===== config.mk =====
export PLATFORM = ihp-sg13g2
export DESIGN_NAME = regfile_sb
export DESIGN_NICKNAME = d
export VERILOG_FILES = /design/src/rtl/regfile_sb.sv
export SDC_FILE = /design/constraint.sdc
export NUM_CORES = 2
export LEC_CHECK = 0
export BUFFER_PORTS_ARGS = -buffer_cell sg13g2_buf_2
export CORE_MARGIN = 22
export CORE_UTILIZATION = 25
export CTS_BUF_LIST = sg13g2_buf_8
export DETAILED_ROUTE_END_ITERATION = 10
export SYNTH_ARGS = -nofsm -noshare
export SYNTH_HDL_FRONTEND = slang
export SYNTH_SLANG_ARGS = --single-unit

===== constraint.sdc =====
create_clock -name clk -period 1.75 [get_ports clk]
set_input_delay 0.175 -clock clk [delete_from_list [all_inputs] [get_ports clk]]
set_output_delay 0.175 -clock clk [all_outputs]
set_load 0.03 [all_outputs]

===== src/rtl/regfile_sb.sv =====
// Register file with per-register pending scoreboard; reg 0 reads zero and is never pending.
// Latency: reads, rbusy and iss_ready are combinational; writes, issues and pend_cnt update on the clock edge.
// Backpressure: only iss_ready, and the caller stalls on it; wen is never stalled. REGFILE_BYPASS_EN adds write-through forwarding.
module regfile_sb #(
    parameter int WIDTH     = 32,
    parameter int ADDR_BITS = 5,
    parameter int NREAD     = 2
) (
    input  logic                       clk,
    input  logic                       reset,
    input  logic [NREAD*ADDR_BITS-1:0] rn,
    output logic [NREAD*WIDTH-1:0]     ro,
    output logic [NREAD-1:0]           rbusy,
    input  logic                       wen,
    input  logic [ADDR_BITS-1:0]       wregn,
    input  logic [WIDTH-1:0]           wdata,
    input  logic                       iss_en,
    input  logic [ADDR_BITS-1:0]       iss_regn,
    output logic                       iss_ready,
    output logic [ADDR_BITS:0]         pend_cnt
);

    localparam int DEPTH = 2**ADDR_BITS;
    localparam logic [ADDR_BITS:0] CNT_ONE = {{ADDR_BITS{1'b0}}, 1'b1};

    logic [WIDTH-1:0]     regs [DEPTH];
    logic [DEPTH-1:0]     pending;
    logic [ADDR_BITS-1:0] ra [NREAD];
    logic                 wr_hit;
    logic                 iss_acc;
    logic                 cnt_inc;
    logic                 cnt_dec;

    for (genvar k = 0; k < NREAD; k++) begin : g_ra
        assign ra[k] = rn[k*ADDR_BITS +: ADDR_BITS];
    end

    assign wr_hit = wen && (wregn != '0);

    always_comb begin
        iss_ready = (iss_regn == '0) || !pending[iss_regn];
`ifdef REGFILE_BYPASS_EN
        if (wr_hit && (iss_regn == wregn)) begin
            iss_ready = 1'b1;
        end
`endif
    end

    assign iss_acc = iss_en && iss_ready && (iss_regn != '0);

    // Count moves only on real 0->1 / 1->0 transitions of the pending vector.
    assign cnt_inc = iss_acc && !pending[iss_regn];
    assign cnt_dec = wr_hit && pending[wregn] && !(iss_acc && (iss_regn == wregn));

    always_ff @(posedge clk) begin
        if (reset) begin
            pending  <= '0;
            pend_cnt <= '0;
            for (int i = 0; i < DEPTH; i++) begin
                regs[i] <= '0;
            end
        end else begin
            if (wr_hit) begin
                regs[wregn]    <= wdata;
                pending[wregn] <= 1'b0;
            end
            // Issue after write so a same-register set wins over the clear.
            if (iss_acc) begin
                pending[iss_regn] <= 1'b1;
            end
            pending[0] <= 1'b0;
            if (cnt_inc && !cnt_dec) begin
                pend_cnt <= pend_cnt + CNT_ONE;
            end else if (cnt_dec && !cnt_inc) begin
                pend_cnt <= pend_cnt - CNT_ONE;
            end
        end
    end

    always_comb begin
        ro    = '0;
        rbusy = '0;
        for (int k = 0; k < NREAD; k++) begin
            ro[k*WIDTH +: WIDTH] = (ra[k] == '0) ? '0 : regs[ra[k]];
            rbusy[k]             = pending[ra[k]];
`ifdef REGFILE_BYPASS_EN
            if (wr_hit && (ra[k] == wregn)) begin
                ro[k*WIDTH +: WIDTH] = wdata;
                rbusy[k]             = iss_en && (iss_regn == wregn);
            end
`endif
        end
    end

endmodule


==> flow_summary.json <==
{
  "min_period_ns": 1.700,
  "fin_cells": 6621,
  "critPathKind": "input pin to output pin",
  "vias": 46865,
  "r2r-end": "pend_cnt[2]$_SDFFE_PP0P_",
  "grt_usage_pct": 8.073,
  "fin_tns_setup_ns": 0,
  "yosysSeqAreaShare_pct": 49.16,
  "die_y_um": 684.5,
  "critical_path_buf_inv_count": 5,
  "worst_pin_slew_ns": 0.4003,
  "grt_pass1_wl_um": 422200,
  "critPathCapture": "ro[3]",
  "htreeDepth": 5,
  "cp.depth": 8,
  "setup.worst_path.start": "rn[1]",
  "dp_hpwl_um": 232900,
  "critPathSlowestCell": "mux4_1",
  "gr-usage-metal2_pct": 19.51,
  "insertion_delay_ns": 0.47,
  "grt_max_degree": 17,
  "tritoncts": "built",
  "finalCritPeriodShare_pct": 97.15,
  "yosysWarnings": 1,
  "hold_class": "input pin to flop",
  "clock_skew_ns": 0.009130,
  "p_total_uw": 50750,
  "synth_top_cell_area_share_pct": 49.16,
  "grt_setup_unrepaired": "true",
  "clock_path_buffers": 4,
  "dieArea_um2": 468600,
  "timing.hold.ws_ns": 0.08118,
  "worstSetupEndpointType": "output pin",
  "placed_cell_area_um2": 117900,
  "critical-path-top-delay-family": "multiplexers",
  "grt_most_used_layer": "Metal2",
  "grt_overflow": 0,
  "first_pass_iters": 5,
  "synth_cell_types": 34,
  "status": "complete, but fails checks",
  "wl_um": 306300,
  "reg2reg_depth": 9,
  "vdd_drop_max_uv": 22570,
  "drt_iter0_drc": 3963,
  "clock-sinks": 1029,
  "core_um2": 409000,
  "grtUsagemetal4_pct": 0.7404,
  "die_x_um": 684.5,
  "fmax_mhz": 588.2,
  "vias_per_cell": 7.078,
  "drv_fanout": 1,
  "portBuffers": 128,
  "setup_viol": 0,
  "final_nets": 6674,
  "critPathRequiredTime_ns": 1.57,
  "drcViolationCount": 0,
  "area_delta_synth_final_pct": 20.80,
  "start_kind": "input pin",
  "yosysTopAreaCell": "dfrbpq_1",
  "drv_slew": 0,
  "wire_per_inst_um": 46.27,
  "cts-root-buf": "buf_8",
  "synth_area_per_cell_um2": 20.85,
  "io_pins": 129,
  "final_antenna_net_count": 0,
  "hold_viol": 0,
  "dpl.cell_count": 6376,
  "cts_inserted_buffers": 178,
  "cap_violations": 0,
  "worstPathMaxFanout": 8,
  "crit_path_cell_trace": "buf_4, buf_4, buf_16, buf_1, mux4_1, mux4_1, mux2_2, buf_8",
  "grt_pass1_vias": 45460,
  "leakage_uw": 18.58,
  "maxSlewHeadroom_pct": 84.03,
  "gp_congestion": 0.4992,
  "slowest_delay_ns": 0.27,
  "ys_top_cells_by_area": "dfrbpq_1 49%, mux4_1 22%, a22oi_1 9.9%, inv_1 5.0%, mux2_1 2.8%",
  "n_tap_cell": 0,
  "start_util_pct": 25.08,
  "violations": "max-fanout violations",
  "grtUsagemetal3_pct": 12.73,
  "syn-cell-area_um2": 102600,
  "rows": 169,
  "n_fill_cell": 26243,
  "pwr_density_cell_nw_per_um2": 409.6,
  "path_clk_slew_ns": 0.03,
  "drive_gt1_share_pct": 15.80,
  "reg2reg_from": "pending[22]$_SDFF_PP0_",
  "antenna_found_initial": 5,
  "synthCells": 4920,
  "arrival_ns": 1.53,
  "final_area_um2": 123900,
  "ys_ff_latch": 1029,
  "rrSetupSlack_ns": 0.17
}
-- stage by stage --
step | util [%] | setup WS [ns]
floorplan | - | 0.007310
global placement | 28.82 | -0.1156
detailed placement | 28.82 | -0.4645
CTS | 30.04 | -0.001619
global route | 30.29 | -0.08401
finish | 30.29 | 0.04988
-- cells in the final DEF, fill, tap and decap left out, drive strengths merged --
master / n
or3: 1
tiehi: 1029
nand4: 3
mux4: 600
nor4: 2
inv: 936
nor2: 41
a22oi: 936
and3: 2
nand3: 13
dfrbpq: 1029
nor3: 7
nand2: 180
nand3b: 6
nand2b: 138
a221oi: 1
a21o: 1
antennanp: 1
nor2b: 19
a21oi: 29
o21ai: 163
mux2: 162
dlygate4sd3: 33
or2: 1
and2: 9
xnor2: 2
buf: 1277
-- worst min-delay path by stage --
stage	depth (start not counted)	endpoint	from	slack, ns
detailed placement	2	regs[4][19]$_SDFFCE_PN0P_	regs[4][19]$_SDFFCE_PN0P_	0.30
finish	4	pending[6]$_SDFF_PP0_	iss_regn[3]	0.08
floorplan	2	regs[4][0]$_SDFFCE_PN0P_	regs[4][0]$_SDFFCE_PN0P_	0.29
CTS	4	pending[1]$_SDFF_PP0_	iss_regn[3]	0.001
global placement	2	regs[4][21]$_SDFFCE_PN0P_	regs[4][21]$_SDFFCE_PN0P_	0.30
global route	4	pending[6]$_SDFF_PP0_	iss_regn[3]	0.02
-- cell families (layout without fill, tap and decap cells) --
kind of cell | after synthesis | after routing | synth area share, %
muxes | 762 | 762 | 25.17
AOI/OAI and AO/OA | 1130 | 1130 | 11.63
DFF | 1029 | 1029 | 49.16
other | 1 | 1030 | 0.007078
buffers and inverters | 1574 | 2246 | 10.60
and+or+nand+nor | 422 | 422 | 3.410
xor gates and xnor gates | 2 | 2 | 0.02831
-- synth_stat cells --
master	count
nand4_1	3
mux4_1	600
nor4_1	1
dfrbpq_1	1029
nand2_1	179
nand3_1	13
nand3b_1	6
and3_1	2
xnor2_1	2
nor2b_2	3
inv_1	933
buf_1	367
nor2_1	41
or3_2	1
tiehi	1
a21o_1	1
buf_8	10
buf_4	62
mux2_1	159
a221oi_1	1
o21ai_1	163
a22oi_1	936
nor3_1	7
buf_16	4
nor4_2	1
dlygate4sd2_1	2
nand2_2	1
a21oi_1	29
mux2_2	3
nand2b_1	138
buf_2	196
and2_1	9
nor2b_1	16
or2_1	1
-- registers in the layout, indices dropped and copies added, names as in the netlist --
| name | cells |
|---|---|
| regs | 992 |
| pending | 31 |
| pend_cnt | 6 |
-- worst min-delay path, stage by stage --
cell     delay (ns)
buf_2          0.09
nor2_1         0.08
nand2_1        0.10
o21ai_1        0.07
-- routing by layer --
metal	vias up	share of wire, %	routed length [um]
Metal4	61	7.9	24250
Metal1	21463	-	-
Metal5	-	0.19	572
Metal3	2505	43	132900
Metal2	22836	49	148600
-- power breakdown --
group | total (uW) | switching [uW] | internal [uW]
registers | 32200 | 112 | 32000
clock network | 13900 | 6350 | 7560
logic | 4660 | 2260 | 2400
total | 50800 | 8720 | 42000
-- final cells by class --
type | count | area, um2 | area share [%]
flip-flops and latches | 1029 | 50650 | 40.88
clock buffers | 179 | 4222 | 3.408
multi-input cells | 2316 | 41370 | 33.39
clock inverters | 3 | 16.33 | 0.01318
repair buffers | 1131 | 15100 | 12.18
inverters | 933 | 5079 | 4.099
diodes | 1 | 5.443 | 0.004393
tie cells | 1029 | 7468 | 6.027
-- timing repair --
item	4_1_cts	5_1_grt
hold endpoints to repair	149	0
resized for setup	51	229
pin swaps	2	13
hold buffers	33	0
setup endpoints to repair	40	63
setup buffers	6	26
Note: power is estimated with default switching activity, not from simulation.
